==> src/rtl/spi_master_burst_sequencer.sv <==
// Burst feeder for SPI_FPGA_MASTER: TX FIFO -> one LAUNCH/CS/ACTION_DONE handshake per word -> RX FIFO.
// Optional watchdog on a stuck transfer is built when SEQ_TIMEOUT_EN is defined.
module spi_master_burst_sequencer #(
    parameter int PACK_LENGTH    = 8,
    parameter int FIFO_DEPTH     = 4,
    parameter int TIMEOUT_CYCLES = 1024
) (
    input  logic                   IN_CLOCK,
    input  logic                   IN_RESET_N,
    input  logic [PACK_LENGTH-1:0] IN_TX_DATA,
    input  logic                   IN_TX_VALID,
    output logic                   OUT_TX_READY,
    output logic [PACK_LENGTH-1:0] OUT_RX_DATA,
    output logic                   OUT_RX_VALID,
    input  logic                   IN_RX_READY,
    output logic                   OUT_MASTER_LAUNCH,
    output logic [PACK_LENGTH-1:0] OUT_MASTER_DATA,
    input  logic                   IN_MASTER_CS,
    input  logic [PACK_LENGTH-1:0] IN_MASTER_RECEIVE_DATA,
    input  logic                   IN_MASTER_ACTION_DONE,
    output logic                   OUT_BUSY,
    output logic                   OUT_TIMEOUT,
    input  logic                   IN_CLEAR_FLAGS
);
    localparam int AW = $clog2(FIFO_DEPTH);

    typedef enum logic [2:0] {S_IDLE, S_LAUNCH, S_WAIT_DONE, S_STORE, S_GAP} state_t;
    state_t r_state, w_state_nxt;

    logic [PACK_LENGTH-1:0] r_tx_mem [FIFO_DEPTH];
    logic [PACK_LENGTH-1:0] r_rx_mem [FIFO_DEPTH];
    logic [AW:0]            r_tx_wr, r_tx_rd, r_rx_wr, r_rx_rd;
    logic [AW:0]            w_tx_wr_nxt, w_tx_rd_nxt;
    logic                   r_tx_ready;
    logic                   w_tx_push, w_tx_pop, w_tx_empty, w_tx_full_nxt;
    logic                   w_rx_push, w_rx_pop, w_rx_empty, w_rx_full;

    logic                   r_launch, w_launch_nxt;
    logic [PACK_LENGTH-1:0] r_mdata, w_mdata_nxt;
    logic [PACK_LENGTH-1:0] r_cap, w_cap_nxt;
    logic                   r_done_q, w_done_rise;
    logic                   w_tmo_hit;

    // TX FIFO: ready is the registered complement of the next-cycle full flag
    assign w_tx_push     = IN_TX_VALID && r_tx_ready;
    assign w_tx_empty    = (r_tx_wr == r_tx_rd);
    assign w_tx_wr_nxt   = r_tx_wr + {{AW{1'b0}}, w_tx_push};
    assign w_tx_rd_nxt   = r_tx_rd + {{AW{1'b0}}, w_tx_pop};
    assign w_tx_full_nxt = (w_tx_wr_nxt[AW] != w_tx_rd_nxt[AW]) &&
                           (w_tx_wr_nxt[AW-1:0] == w_tx_rd_nxt[AW-1:0]);
    assign OUT_TX_READY  = r_tx_ready;

    always_ff @(posedge IN_CLOCK or negedge IN_RESET_N) begin
        if (!IN_RESET_N) begin
            r_tx_wr    <= '0;
            r_tx_rd    <= '0;
            r_tx_ready <= 1'b1;
            for (int i = 0; i < FIFO_DEPTH; i++) r_tx_mem[i] <= '0;
        end else begin
            if (w_tx_push) r_tx_mem[r_tx_wr[AW-1:0]] <= IN_TX_DATA;
            r_tx_wr    <= w_tx_wr_nxt;
            r_tx_rd    <= w_tx_rd_nxt;
            r_tx_ready <= !w_tx_full_nxt;
        end
    end

    assign w_rx_empty   = (r_rx_wr == r_rx_rd);
    assign w_rx_full    = (r_rx_wr[AW] != r_rx_rd[AW]) && (r_rx_wr[AW-1:0] == r_rx_rd[AW-1:0]);
    assign w_rx_pop     = !w_rx_empty && IN_RX_READY;
    assign OUT_RX_VALID = !w_rx_empty;
    assign OUT_RX_DATA  = r_rx_mem[r_rx_rd[AW-1:0]];

    always_ff @(posedge IN_CLOCK or negedge IN_RESET_N) begin
        if (!IN_RESET_N) begin
            r_rx_wr <= '0;
            r_rx_rd <= '0;
            for (int i = 0; i < FIFO_DEPTH; i++) r_rx_mem[i] <= '0;
        end else begin
            if (w_rx_push) begin
                r_rx_mem[r_rx_wr[AW-1:0]] <= r_cap;
                r_rx_wr <= r_rx_wr + 1'b1;
            end
            if (w_rx_pop) r_rx_rd <= r_rx_rd + 1'b1;
        end
    end

    assign w_done_rise = IN_MASTER_ACTION_DONE && !r_done_q;

`ifdef SEQ_TIMEOUT_EN
    logic [15:0] r_cnt;
    logic        r_timeout;

    assign w_tmo_hit   = ((r_state == S_LAUNCH) || (r_state == S_WAIT_DONE)) &&
                         (r_cnt == 16'(TIMEOUT_CYCLES - 1));
    assign OUT_TIMEOUT = r_timeout;

    always_ff @(posedge IN_CLOCK or negedge IN_RESET_N) begin
        if (!IN_RESET_N) begin
            r_cnt     <= '0;
            r_timeout <= 1'b0;
        end else begin
            if (r_state == S_IDLE && w_state_nxt == S_LAUNCH) r_cnt <= '0;
            else if (r_state == S_LAUNCH || r_state == S_WAIT_DONE) r_cnt <= r_cnt + 1'b1;
            if (w_tmo_hit) r_timeout <= 1'b1;
            else if (IN_CLEAR_FLAGS) r_timeout <= 1'b0;
        end
    end
`else
    logic w_unused;
    assign w_unused    = IN_CLEAR_FLAGS ^ (TIMEOUT_CYCLES == 0);
    assign w_tmo_hit   = 1'b0;
    assign OUT_TIMEOUT = 1'b0;
`endif

    always_ff @(posedge IN_CLOCK or negedge IN_RESET_N) begin
        if (!IN_RESET_N) begin
            r_state  <= S_IDLE;
            r_launch <= 1'b0;
            r_mdata  <= '0;
            r_cap    <= '0;
            r_done_q <= 1'b0;
        end else begin
            r_state  <= w_state_nxt;
            r_launch <= w_launch_nxt;
            r_mdata  <= w_mdata_nxt;
            r_cap    <= w_cap_nxt;
            r_done_q <= IN_MASTER_ACTION_DONE;
        end
    end

    // GAP waits for CS high and DONE low so a lingering completion cannot retrigger a launch
    always_comb begin
        w_state_nxt  = r_state;
        w_launch_nxt = r_launch;
        w_mdata_nxt  = r_mdata;
        w_cap_nxt    = r_cap;
        w_tx_pop     = 1'b0;
        w_rx_push    = 1'b0;
        case (r_state)
            S_IDLE: begin
                if (!w_tx_empty && !w_rx_full) begin
                    w_tx_pop     = 1'b1;
                    w_mdata_nxt  = r_tx_mem[r_tx_rd[AW-1:0]];
                    w_launch_nxt = 1'b1;
                    w_state_nxt  = S_LAUNCH;
                end
            end
            S_LAUNCH: begin
                if (w_tmo_hit) begin
                    w_launch_nxt = 1'b0;
                    w_state_nxt  = S_GAP;
                end else if (!IN_MASTER_CS) begin
                    w_launch_nxt = 1'b0;
                    w_state_nxt  = S_WAIT_DONE;
                end
            end
            S_WAIT_DONE: begin
                if (w_tmo_hit) begin
                    w_state_nxt = S_GAP;
                end else if (w_done_rise) begin
                    w_cap_nxt   = IN_MASTER_RECEIVE_DATA;
                    w_state_nxt = S_STORE;
                end
            end
            S_STORE: begin
                w_rx_push   = 1'b1;
                w_state_nxt = S_GAP;
            end
            S_GAP: begin
                if (IN_MASTER_CS && !IN_MASTER_ACTION_DONE) w_state_nxt = S_IDLE;
            end
            default: w_state_nxt = S_IDLE;
        endcase
    end

    assign OUT_MASTER_LAUNCH = r_launch;
    assign OUT_MASTER_DATA   = r_mdata;
    assign OUT_BUSY          = (r_state != S_IDLE) || !w_tx_empty;

endmodule

==> config.mk <==
export PLATFORM = asap7
export DESIGN_NAME = spi_master_burst_sequencer
export DESIGN_NICKNAME = d
export VERILOG_FILES = /design/src/rtl/spi_master_burst_sequencer.sv
export SDC_FILE = /design/constraint.sdc
export NUM_CORES = 1
export LEC_CHECK = 0
export BUFFER_PORTS_ARGS = -buffer_cell BUFx4_ASAP7_75t_R
export CAP_MARGIN = 20
export CORE_MARGIN = 3
export CORE_UTILIZATION = 54
export CORNER = TC
export DETAILED_ROUTE_END_ITERATION = 8
export HOLD_SLACK_MARGIN = 8.0
export PLACE_DENSITY_LB_ADDON = 0.15
export SYNTH_ARGS = -nofsm -noshare
export SYNTH_HDL_FRONTEND = slang
export SYNTH_SLANG_ARGS = --single-unit
export TNS_END_PERCENT = 10
==> constraint.sdc <==
# times in ps, capacitances in fF
create_clock -name IN_CLOCK -period 315 [get_ports IN_CLOCK]
set_clock_uncertainty 20 [all_clocks]
set_input_delay 63 -clock IN_CLOCK [delete_from_list [all_inputs] [get_ports IN_CLOCK]]
set_output_delay 63 -clock IN_CLOCK [all_outputs]
set_load 1 [all_outputs]
Yosys cells after proc, flatten, opt, wreduce, memory -nomap -nowiden
Index checks and enable logic that the tools add are counted.

storage, ports and cells
  flip-flop bits (word level) = 98
  latch bits = 0
  memory bits (writable) = 0
  ROM bits = 0
  input port bits = 23
  output and inout bits = 21
  logic and storage cells = 92
  memories kept = 0

operators by class
  add/subtract/negate cells = 4
  $mul = 0
  div/mod/pow operators = 0
  $lt $le $gt $ge = 6
  equal/unequal tests = 14
  shift-type cells = 0
  multiplexer cells = 23
  bitwise operators = 4
  reduce and logical (&&, ||, !) cells = 23

operators with widths
  kind                                                                          number
  32-bit bitwise mux                                                            2
  8-bit two-way mux                                                             6
  8-bit binary-select mux with 2-bit select                                     2
  8-bit demux with 2-bit select                                                 2
  3-bit case mux with 5 select lines                                            1
  3-bit >= comparator, second input constant                                    4
  3-bit two-way mux                                                             4
  2-bit NOT with 3-bit output                                                   4
  1-bit logical AND                                                             9
  2-bit != test, second input constant                                          4
  3-bit by 1-bit adder with 3-bit output                                        2
  3-bit by 1-bit adder with 3-bit output, second input constant                 2
  3-bit by 2-bit equality test with 1-bit output, second input constant         2
  3-bit equality test                                                           2
  1-bit logical NOT                                                             6
  3-bit by 1-bit less-than comparator with 1-bit output, second input constant  2
  1-bit two-way mux                                                             5
  2-bit equality test                                                           2
  2-bit AND reduction                                                           2
  4-bit AND reduction                                                           1
  3-bit by 1-bit equality test with 1-bit output, second input constant         1
  3-bit equality test, second input constant                                    1
  3-bit logical NOT                                                             1
  3-bit AND reduction                                                           1
  5 further kinds                                                               6

Longest topological paths before layout
Gate-level depths: netlist of the first run.

  depth after elaboration = 10
  gate-level depth with buffers = 8
  mapped depth without buffers = 6

Least setup slack after synthesis of the first run
Ideal clock, no wire load.

  kind = reg2reg
  start point = reg r_rx_rd[1]
  end point = reg r_tx_ready, in the netlist OUT_TX_READY
  setup time = 8.7 ps
  data arrival time = 302.2 ps
  data required time = 286.3 ps
  slack = -15.9 ps
  stages on the path, launching flop included = 9
  path buffers = 2
  clock period less this slack = 330.9 ps
  path through = DFFASRHQNx1 > BUFx6f > XNOR2x1 > AND3x1 > OR5x1 > BUFx6f > OR3x1 > XNOR2x1 > OR3x1

on the way
  longest elaborated chain between the ends = 10
  elaborated cells between the ends (all ways) = 11
  classes of those cells = 1 x add/sub; 3 x eq/ne; 2 x mux; 5 x reduce/logical

RTL lines
  what                                                         line    source
  start: declaration                                           32      logic [AW:0] r_tx_wr, r_tx_rd, r_rx_wr, r_rx_rd;
  start signal: assignment                                     83      if (w_rx_pop) r_rx_rd <= r_rx_rd + 1'b1;
  2-bit equality test (*)                                      68      assign w_rx_full = (r_rx_wr[AW] != r_rx_rd[AW]) && (r_rx_wr[AW-1:0] == r_rx_rd[AW-1:0]);
  1-bit logical AND (*)                                        68
  1-bit logical NOT (*)                                        141     if (!w_tx_empty && !w_rx_full) begin
  1-bit logical AND (*)                                        141
  1-bit two-way mux (*)                                        141
  1-bit two-way mux (*)                                        139     case (r_state)
  3-bit by 1-bit adder with 3-bit output (*)                   48      assign w_tx_rd_nxt = r_tx_rd + {{AW{1'b0}}, w_tx_pop};
  2-bit equality test / 1-bit != test (equally long branches)  50, 49
  1-bit logical AND (*)                                        49      assign w_tx_full_nxt = (w_tx_wr_nxt[AW] != w_tx_rd_nxt[AW]) &&
  1-bit logical NOT (*)                                        63      r_tx_ready <= !w_tx_full_nxt;
  end signal: assignment                                       63
  end: declaration                                             34      logic r_tx_ready;

Mark *: on every way between the ends. The rest lies on a longest branch, timed or not.
A chain may end at the register's enable or synchronous reset.

Worst setup path in the final report of the first run
  start point = reg r_rx_rd[1]
  end point = out OUT_RX_DATA[6]

on the way
  longest elaborated chain between the ends = 4

RTL lines
  what                                                   line  source
  2-bit NOT with 3-bit output (not written as such)      71    assign OUT_RX_DATA = r_rx_mem[r_rx_rd[AW-1:0]];
  8-bit binary-select mux with 2-bit select              71
  8-bit two-way mux (not written as such) (2 in series)  71
  end: declaration                                       13    output logic [PACK_LENGTH-1:0] OUT_RX_DATA,

Every way passes these cells. The select of a mux whose other input is x is not followed.

==> results.md, run 1 <==
* CTS root buf: BUFx4
* Final Max Slew Viols at 0
* Avg WL per Cell at ~1.8 µm
* Drc violations at 0
* Avg Cell Area, Syn at ~0.15 µm²
* Layout Nets at ~670
* Antenna viol nets, final at 0
* Synthesis-stage register bit count at 98
* Critical path arrival at 268 ps
* Psw at ~0.74 mW
* RSZ-0062 raised after global routing: true
* Top delay family on crit path: flip-flops
* F_max at ~2800 MHz
* TritonCTS clock tree: done
* Minimum clock period after layout at 351 ps
* Vert. Die Dim at ~18 µm
* Vias per cell at 6.24
* CTS sink cnt at 98
* Slowest Stage Delay on Critical Path at 67 ps
* Synthesis Warnings at 1
* Xor/xnor share of the synthesized area at 0.0476
* Initial Util at 0.565
* Register area share after synthesis at 0.516
* Slowest CP cell: DFFASRHQNx1
* Row Count at slightly above 40
* Area post-placement at 82.5 µm²
* Max Cap Viol at 0
* Clock slew at reported path FFs at 27 ps
* Worst hold-check path type: in2reg
* Final GP Congestion at between 0.5 and 0.6
* Outcome: complete, but fails checks
* Vias in the first global route at 4382
* Final Instance Area at 86.4 µm²
* Leak at 57.4 nW
* Total track usage at 0.0535
* PD cells at around 24000 nW/µm²
* Fillers at 669
* Fin cells at 731
* Post-synthesis simple-gate area fraction at 0.172
* Detailed Place HPWL at a little under 1 mm
* Post-route core utilization at 0.679
* Total CTS buffers at 9
* WL M3 at 672 µm
* Final period utilization at 1.11
* Top-Level Pins at 44
* Startpoint types: flop
* Grt ovf at 0
* Part of the power in the clock network at 0.108
* Fin worst setup slack at -36.1 ps
* Cell Area, Synth at 72.0 µm²
* Die area at 308 µm²
* Pre-antenna DRT Iters at 3
* Crit-path max FO at 27
* Internal power at approximately 1.3 mW
* PortBufs at 41
* Wl on M2 at about 460 µm
* CP Class: reg2out
* Final WL at between 1 and 1.5 mm
* Post-synthesis compound-gate area fraction at 0.199
* Post-synthesis adder-cell area fraction at 0
* Final Hold Violating Endpoints at 0
* Sw Share at 0.353
* Crit-path cells: BUFx10 -> NAND2x1 -> OA211x2 -> AO21x1 -> BUFx4
* H-tree levels at 3
* Worst slew pin tran at 130 ps
* Share of cells above drive strength 1 at 0.324
* Initial DRC count at 81
* Normalized max-slew margin at 0.595
* Ant diodes at 0
* Worst setup EP type: primary output
* First-pass GRT wire length at 2.16 mm
* Final setup vio count at 11
* Largest net degree at the start of global routing at 47
* Logic pwr share at 0.504
* Routed wl M4 at 116 µm
* Core area at 127 µm²
* WHS at 17.5 ps
* Count of cell types in the netlist at 26
* DP Cell Count at 691
* TNS Setup at -332 ps
* Failing checks: setup timing
* Max layer used: M5
* Cells after synthesis at 477
* Clock Latency Late Sink at 66 ps
* Die width at around 18 µm
* Seq pwr share at 0.388
* Peak VDD IR at ~8.6 mV
* Clock buffer depth at 2
* CP Buf/Inv Count at 2
* Via count at 4562
* Largest family of logic cells by synthesized area: compound AO/OA/AOI/OAI gates
* Most frequent cells in the layout: 98 x DFFASRHQNx1, 98 x TIEHIx1, 49 x INVx1, 49 x BUFx4, 44 x AO21x1
* WP data required at 232 ps
* Layout area overhead at 20.0%
## per-stage QoR
step	total power, mW	setup WS (ps)
2_1_floorplan	1.66	-10.9
3_3_place_gp	1.84	6.43
3_5_place_dp	1.86	2.38
4_1_cts	2.09	-37.8
5_1_grt	2.17	-46.2
6_report	2.08	-36.1
## flip-flops by register name, summed over array words and instances, names as in the netlist, 3 cells and up
signal / cells
r_rx_mem: 32
r_tx_mem: 32
OUT_MASTER_DATA: 8
r_cap: 8
r_rx_rd: 3
r_rx_wr: 3
r_state: 3
r_tx_rd: 3
r_tx_wr: 3
## cell usage after synthesis (all sizes together)
library cell  number  share of area
AND4               1         0.0014
AOI21             37          0.060
XOR2               6          0.013
AND5               1         0.0016
AND2              28          0.034
DFFASRHQN         98           0.52
NAND2             39          0.047
OR4                2         0.0028
TIEHI              1        0.00061
OA211             26          0.042
OR3                9          0.011
XNOR2             15          0.034
NOR2              27          0.033
OR5                1         0.0016
AND3              23          0.028
AO21              44          0.053
INV               51          0.031
TIELO              1        0.00061
OA21              23          0.033
BUF               28          0.033
OR2                9          0.011
OAI21              7          0.011
## logic make-up (layout without fill, tap and decap cells)
family / count (synthesis) / count (layout)
AND/OR/NAND/NOR: 140 / 140
AO/OA/AOI/OAI: 137 / 137
flip-flops: 98 / 98
buffers and inverters: 79 / 154
XOR/XNOR: 21 / 21
other: 2 / 99
## power groups by stage
stage | clock, mW | combinational (mW) | sequential, mW
2_1_floorplan | 0 | 0.862 | 0.797
3_3_place_gp | 0 | 1.02 | 0.817
3_5_place_dp | 0 | 1.04 | 0.822
4_1_cts | 0.229 | 1.06 | 0.808
5_1_grt | 0.240 | 1.11 | 0.821
6_report | 0.226 | 1.05 | 0.807
## path summary, 6_finish.rpt
check,slack (ps),startpoint,endpoint,depth (start not counted)
worst max-delay path,-36,r_rx_rd[1],OUT_RX_DATA[6],5
worst min-delay path,18,IN_MASTER_RECEIVE_DATA[1],r_cap[1],3
worst max register to register,-2,r_rx_rd[0],OUT_TX_READY,7
worst min register to register,36,r_rx_mem[10],r_rx_mem[10],1
max in group asynchronous,154,IN_RESET_N,r_rx_mem[21],4
min in group asynchronous,22,IN_RESET_N,r_cap[6],3
## layer usage
| layer | vias to the layer above | track usage |
|---|---|---|
| M6 | 0 | 0 |
| M3 | 213 | 0.111 |
| M5 | 0 | 0.0223 |
| M7 | - | 0 |
| M1 | 1791 | - |
| M2 | 2515 | 0.111 |
| M4 | 43 | 0.0165 |
## area by class of cell
| class | count | area (µm²) | area share |
|---|---|---|---|
| sequential | 98 | 37.1 | 0.430 |
| multi-input combinational | 298 | 30.2 | 0.349 |
| timing repair buffer | 87 | 8.16 | 0.0945 |
| tie | 99 | 4.33 | 0.0501 |
| tap | 82 | 2.39 | 0.0277 |
| inverter | 51 | 2.29 | 0.0265 |
| clock buffer | 14 | 1.75 | 0.0202 |
| clock inverter | 2 | 0.190 | 0.00219 |
## what timing repair did
action	CTS	global route
endpoints found under the hold margin	83	4
setup buffers	2	0
pin swaps	1	2
setup endpoints to repair	10	12
resized for setup	6	3
hold buffers	20	2
## worst min-delay path, stage by stage
cell    delay, ps
BUFx2          15
BUFx4          24
AO21x1         20
Note: power is estimated with default switching activity, not from simulation.
==> inputs of run 2 (changes only) <==
==> constraint.sdc (replaced) <==
# times in ps, capacitances in fF
create_clock -name IN_CLOCK -period 315 [get_ports IN_CLOCK]
set_clock_uncertainty 20 [all_clocks]
set_input_delay 0 -clock IN_CLOCK [delete_from_list [all_inputs] [get_ports IN_CLOCK]]
set_output_delay 0 -clock IN_CLOCK [all_outputs]
set_load 1 [all_outputs]
==> results.md, run 2 (same netlist as run 1, synthesis figures left out) <==
* Crit-path cells: XNOR2x1 -> AND3x2 -> OR5x1 -> XOR2x2 -> XOR2x2 -> OR3x1
* Die area at 308 µm² (unchanged)
* Critical path arrival at 350 ps (+82 ps)
* Clock buffer depth at 2 (unchanged)
* Peak VDD IR at 9.63 mV (+12%)
* Worst hold-check path type: in2reg
* FF-to-FF End: OUT_TX_READY
* Clock Latency Late Sink at 65 ps (about the same)
* Area post-placement at 82.4 µm² (-0.11%)
* Final Instance Area at 92.1 µm² (+6.6%)
* Share of cells above drive strength 1 at 0.397 (+0.0734)
* H-tree levels at 3 (unchanged)
* PortBufs at 41 (unchanged)
* F_max at 3230 MHz (+13%)
* Most frequent cells in the layout: 105 x BUFx2, 98 x DFFASRHQNx1, 98 x TIEHIx1
* Clock slew at reported path FFs at 26 ps (about the same)
* Flop-to-flop setup slack at 5 ps (+7 ps)
* Final GP Congestion at 0.530 (-0.21%)
* Worst slew pin tran at 234 ps (+104 ps)
* Row Count at 41 (unchanged)
* Drc violations at 0 (unchanged)
* Top delay family on crit path: simple AND/OR/NAND/NOR gates
* Outcome: finished, final reports clean
* Core area at 127 µm² (unchanged)
* Area occupied by multi-input gates at 30.2 µm² (unchanged)
* Most common cell after layout, fill and taps aside: BUFx2
* Avg WL per Cell at 1.77 µm (-0.83%)
* CP dominant cell by count: XOR2x2
* TNS Setup at 0 ps (+332 ps)
* Max Cap Viol at 0 (unchanged)
* Via count at 5093 (+12%)
* Final Max Slew Viols at 0 (unchanged)
* Part of the power in the clock network at 0.102 (-0.006)
* Reg2reg start: r_rx_rd[1]
* Worst-case reg-to-reg path depth at 6 (-1)
* Largest registers: r_rx_mem: 32 flops, r_tx_mem: 32 flops
* Internal power at 1.38 mW (+2.5%)
* Vias per cell at 6.29 (+0.75%)
* Worst setup path start: r_rx_rd[1]
* Crit-path max FO at 4 (-85%)
* Register Area at 37.1 µm² (unchanged)
* Ant diodes at 0 (unchanged)
* WP depth at 6 (+1)
* Fillers at 616 (-7.9%)
* CP Buf/Inv Count at 0 (-2)
* PD cells at 23100 nW/µm² (-4.1%)
* CP Class: reg2reg
* Sw Share at 0.352 (-0.00169)
* Psw at 0.749 mW (+1.7%)
* CP endpoint: OUT_TX_READY
* Antenna viol nets, final at 0 (unchanged)
* Layout Nets at 748 (+12%)
* Initial Util at 0.565 (unchanged)
* Die width at 17.5 µm (unchanged)
* Worst setup EP type: flop
* Final setup vio count at 0 (-11)
* Final Hold Violating Endpoints at 0 (unchanged)
* Final WL at 1.43 mm (+9.9%)
* Layout area overhead at 28.0%
* Startpoint types: flop
* Total track usage at 0.0577 (+0.00414)
* CTS sink cnt at 98 (unchanged)
* WP data required at 355 ps (+123 ps)
* Grt ovf at 0 (unchanged)
* Post-CTS Setup Inserts at 0 (-2)
* Largest net degree at the start of global routing at 51 (+8.5%)
* Normalized max-slew margin at 0.269 (-0.325)
* Leak at 62.7 nW (+9.4%)
* CTS root buf: BUFx4
* Seq pwr share at 0.380 (-0.008)
* Total CTS buffers at 9 (unchanged)
* Vias in the first global route at 4741 (+8.2%)
* Pre-antenna DRT Iters at 4 (+1)
* Detailed Place HPWL at 966 µm (-1.3%)
* Initial DRC count at 116 (+43%)
* Slowest CP cell: DFFASRHQNx1
* Logic pwr share at 0.518 (+0.014)
* Top-Level Pins at 44 (unchanged)
* First-pass GRT wire length at 2.34 mm (+8.4%)
* TritonCTS clock tree: done
* Final period utilization at 0.984 (-0.131)
* Minimum clock period after layout at 310 ps (-41.2 ps)
* Slowest Stage Delay on Critical Path at 79 ps (+12 ps)
* Vert. Die Dim at 17.5 µm (unchanged)
run 2: cell types whose count changed in the layout (fill, tap and decap cells not counted), sizes merged:
cell  previous run  this run
INV             53        52
BUF            101       181
run 2: power by group through the flow:
stage / sequential (mW) / combinational [mW] / clock [mW]
after floorplan: 0.797 / 0.862 / 0
after global placement: 0.816 / 1.02 / 0
after detailed placement: 0.821 / 1.03 / 0
after CTS: 0.809 / 1.10 / 0.217
after global routing: 0.822 / 1.16 / 0.227
final: 0.809 / 1.10 / 0.216
run 2: worst min-delay path, delay by kind of cell:
kind	cells	cell delay, ps
AO/OA/AOI/OAI	1	19
buffers and inverters	4	74
AND/OR/NAND/NOR	1	21
run 2: cell type report:
| type | count | area share |
|---|---|---|
| Tie cell | 99 | 0.0470 |
| Clock inverter | 1 | 0.000791 |
| Timing Repair Buffer | 168 | 0.153 |
| Inverter | 51 | 0.0247 |
| Tap cell | 82 | 0.0260 |
| Multi-Input combinational cell | 298 | 0.327 |
| Clock buffer | 13 | 0.0182 |
| Sequential cell | 98 | 0.403 |
run 2: metal layers:
layer | routed length, µm | part of all wire | GRT usage
M4 | 122 | 0.085 | 0.0178
M6 | 0 | 0 | 0
M5 | 49 | 0.034 | 0.0188
M7 | 0 | 0 | 0
M2 | 495 | 0.35 | 0.120
M3 | 766 | 0.53 | 0.123
run 2: per-stage QoR:
stage | setup slack (ps) | instances | hold WS (ps) | util | power (mW)
after floorplan | -10.9 | 574 | -46.7 | - | 1.66
after detailed placement | 6.92 | 690 | -4.75 | 0.647 | 1.85
after CTS | 2.84 | 809 | 9.28 | 0.722 | 2.12
final | 5.15 | 810 | 11.6 | 0.724 | 2.13
after global placement | 10.8 | 690 | -4.96 | 0.647 | 1.84
after global routing | -0.242 | 810 | 10.5 | 0.724 | 2.21
run 2: worst min path at each step:
stage	start	endpoint	cells past startpoint	slack [ps]
after floorplan	IN_RESET_N	OUT_TX_READY	0	-47
after global placement	IN_MASTER_ACTION_DONE	r_done_q	1	-5
after detailed placement	IN_MASTER_ACTION_DONE	r_done_q	1	-5
after CTS	IN_TX_VALID	r_tx_wr[0]	6	9
after global routing	IN_TX_VALID	r_tx_wr[0]	6	11
final	IN_TX_VALID	r_tx_wr[0]	6	12
run 2: what timing repair did:
item	in CTS	in global routing
setup endpoints to repair	8	8
hold endpoints to repair	149	0
gates cloned	0	1
hold buffers	105	0
pin swaps	0	0
resized for setup	5	4
==> inputs of run 3 (changes only) <==
==> constraint.sdc (replaced) <==
# times in ps, capacitances in fF
create_clock -name IN_CLOCK -period 315 [get_ports IN_CLOCK]
set_clock_uncertainty 20 [all_clocks]
set_input_delay 31.5 -clock IN_CLOCK [delete_from_list [all_inputs] [get_ports IN_CLOCK]]
set_output_delay 31.5 -clock IN_CLOCK [all_outputs]
set_load 1 [all_outputs]
==> results.md, run 3 (same netlist as run 1, synthesis figures left out) <==
* Startpoint types: flop
* Final Hold Violating Endpoints at 0 (unchanged)
* RSZ-0062 raised after global routing: true
* CP Class: reg2out
* Ant diodes at 0 (unchanged)
* F_max at 3120 MHz (-3.3%)
* Pre-antenna DRT Iters at 4 (unchanged)
* WP data required at 264 ps (-92 ps)
* TNS Setup at -38.9 ps (-38.9 ps)
* Final GP Congestion at 0.531 (+0.19%)
* Routed wl M4 at 122 µm (unchanged)
* Critical path arrival at 269 ps (-81 ps)
* Post-route core utilization at 0.705 (-0.0189)
* Failing checks: setup timing
* TritonCTS clock tree: done
* Clock buffer depth at 2 (unchanged)
* Avg WL per Cell at 1.72 µm (-2.6%)
* Initial Util at 0.565 (unchanged)
* Layout Nets at 713 (-4.7%)
* PortBufs at 41 (unchanged)
* Final Max Slew Viols at 0 (unchanged)
* Drc violations at 0 (unchanged)
* CP Buf/Inv Count at 2 (+2)
* Peak VDD IR at 9.27 mV (-3.7%)
* Minimum clock period after layout at 320 ps (+10.5 ps)
* Final Power at 2.12 mW (-0.30%)
* Via count at 4865 (-4.5%)
* Vias in the first global route at 4400 (-7.2%)
* Layout area overhead at 24.6%
* Wl on M2 at 467 µm (-5.7%)
* Clock slew at reported path FFs at 27 ps (about the same)
* Outcome: complete, but fails checks
* Leak at 60.5 nW (-3.5%)
* Vias per cell at 6.27 (-0.29%)
* Initial DRC count at 92 (-21%)
* Die area at 308 µm² (unchanged)
* Largest registers: r_rx_mem: 32 flops, r_tx_mem: 32 flops
* Vert. Die Dim at 17.5 µm (unchanged)
* Slowest Stage Delay on Critical Path at 66 ps (-12 ps)
* Area post-placement at 82.4 µm² (unchanged)
* Hold_sp: IN_TX_DATA[7]
* Normalized max-slew margin at 0.399 (+0.130)
* Worst setup path start: r_rx_rd[1]
* WL M3 at 698 µm (-8.9%)
* Clock Latency Late Sink at 67 ps (+2 ps)
* Final setup vio count at 10 (+10)
* Antenna viol nets, final at 0 (unchanged)
* Top-Level Pins at 44 (unchanged)
* Worst hold-check path type: in2reg
* Register Area at 37.1 µm² (unchanged)
* Total CTS buffers at 9 (unchanged)
* Reg2reg start: r_rx_rd[0]
* Placement Setup Slack at 5.67 ps (-1.25 ps)
* Detailed Place HPWL at 953 µm (-1.3%)
* Area occupied by multi-input gates at 30.2 µm² (unchanged)
* Final period utilization at 1.02 (+0.0332)
* Crit-path max FO at 27 (+23)
* Worst setup EP type: primary output
* Total track usage at 0.0538 (-0.00385)
* Fillers at 667 (+8.3%)
* Crit-path cells: BUFx10 -> NAND2x1 -> OA211x2 -> AO21x1 -> BUFx4
* Largest net degree at the start of global routing at 42 (-18%)
* H-tree levels at 3 (unchanged)
* Max Cap Viol at 0 (unchanged)
* Most frequent cells in the layout: 98 x DFFASRHQNx1, 98 x TIEHIx1, 70 x BUFx2
* PD cells at 23700 nW/µm² (+2.4%)
* Top delay family on crit path: flip-flops
* First-pass GRT wire length at 2.18 mm (-6.7%)
* CTS sink cnt at 98 (unchanged)
* Worst slew pin tran at 192 ps (-41.6 ps)
* CTS root buf: BUFx4
* Grt ovf at 0 (unchanged)
* Final WL at 1.34 mm (-6.7%)
* Core area at 127 µm² (unchanged)
* Share of cells above drive strength 1 at 0.367 (-0.0295)
* Slowest CP cell: DFFASRHQNx1
* Row Count at 41 (unchanged)
* Final Instance Area at 89.7 µm² (-2.6%)
* Fin worst setup slack at -5.31 ps (-10.5 ps)
* Die width at 17.5 µm (unchanged)
run 3: power breakdown:
part | leakage (nW) | internal (mW) | switching (mW)
Clock | 2.32 | 0.0983 | 0.121
Sequential | 17.7 | 0.646 | 0.161
Combinational | 40.5 | 0.628 | 0.468
Total | 60.5 | 1.37 | 0.750
run 3: worst paths after layout:
check / cells after the start / endpoint / slack [ps]
worst max register to register: 7 / OUT_TX_READY / -2
min in group asynchronous: 5 / r_tx_mem[12] / 17
worst min-delay path: 4 / r_tx_mem[7] / 11
worst max-delay path: 5 / OUT_RX_DATA[7] / -5
worst min register to register: 1 / r_rx_mem[12] / 35
max in group asynchronous: 5 / OUT_TX_READY / 131
run 3: layout make-up:
type,instances,share of cell area
multi-input combinational,298,0.336
clock inverter,2,0.00227
sequential,98,0.414
tap,82,0.0266
inverter,51,0.0257
timing repair buffer,133,0.129
tie,99,0.0483
clock buffer,13,0.0179
run 3: worst reg2reg max path: stages, from the launching register on:
cell and delay, ps:
DFFASRHQNx1 69, BUFx3 27, XNOR2x1 21, AND3x2 24, OR5x1 52, XOR2x2 44
XOR2x2 27, OR3x1 29
run 3: layer usage:
| metal | GRT usage | part of all wire | vias up |
|---|---|---|---|
| M1 | - | - | 1882 |
| M3 | 0.110 | 0.52 | 240 |
| M4 | 0.0165 | 0.091 | 38 |
| M7 | 0 | 0 | - |
| M2 | 0.116 | 0.35 | 2705 |
| M6 | 0 | 0 | 0 |
| M5 | 0.0197 | 0.037 | 0 |
run 3: per-stage QoR:
step	std cells	hold WS, ps
2_1_floorplan	574	-15.2
3_3_place_gp	690	26.5
3_5_place_dp	690	26.6
4_1_cts	773	8.17
5_1_grt	776	8.17
6_report	776	11.4
run 3: timing repair:
action	4_1_cts	5_1_grt
setup buffers	2	0
hold endpoints to repair	90	5
resized for setup	10	3
hold buffers	66	3
setup endpoints to repair	8	12
pin swaps	3	3
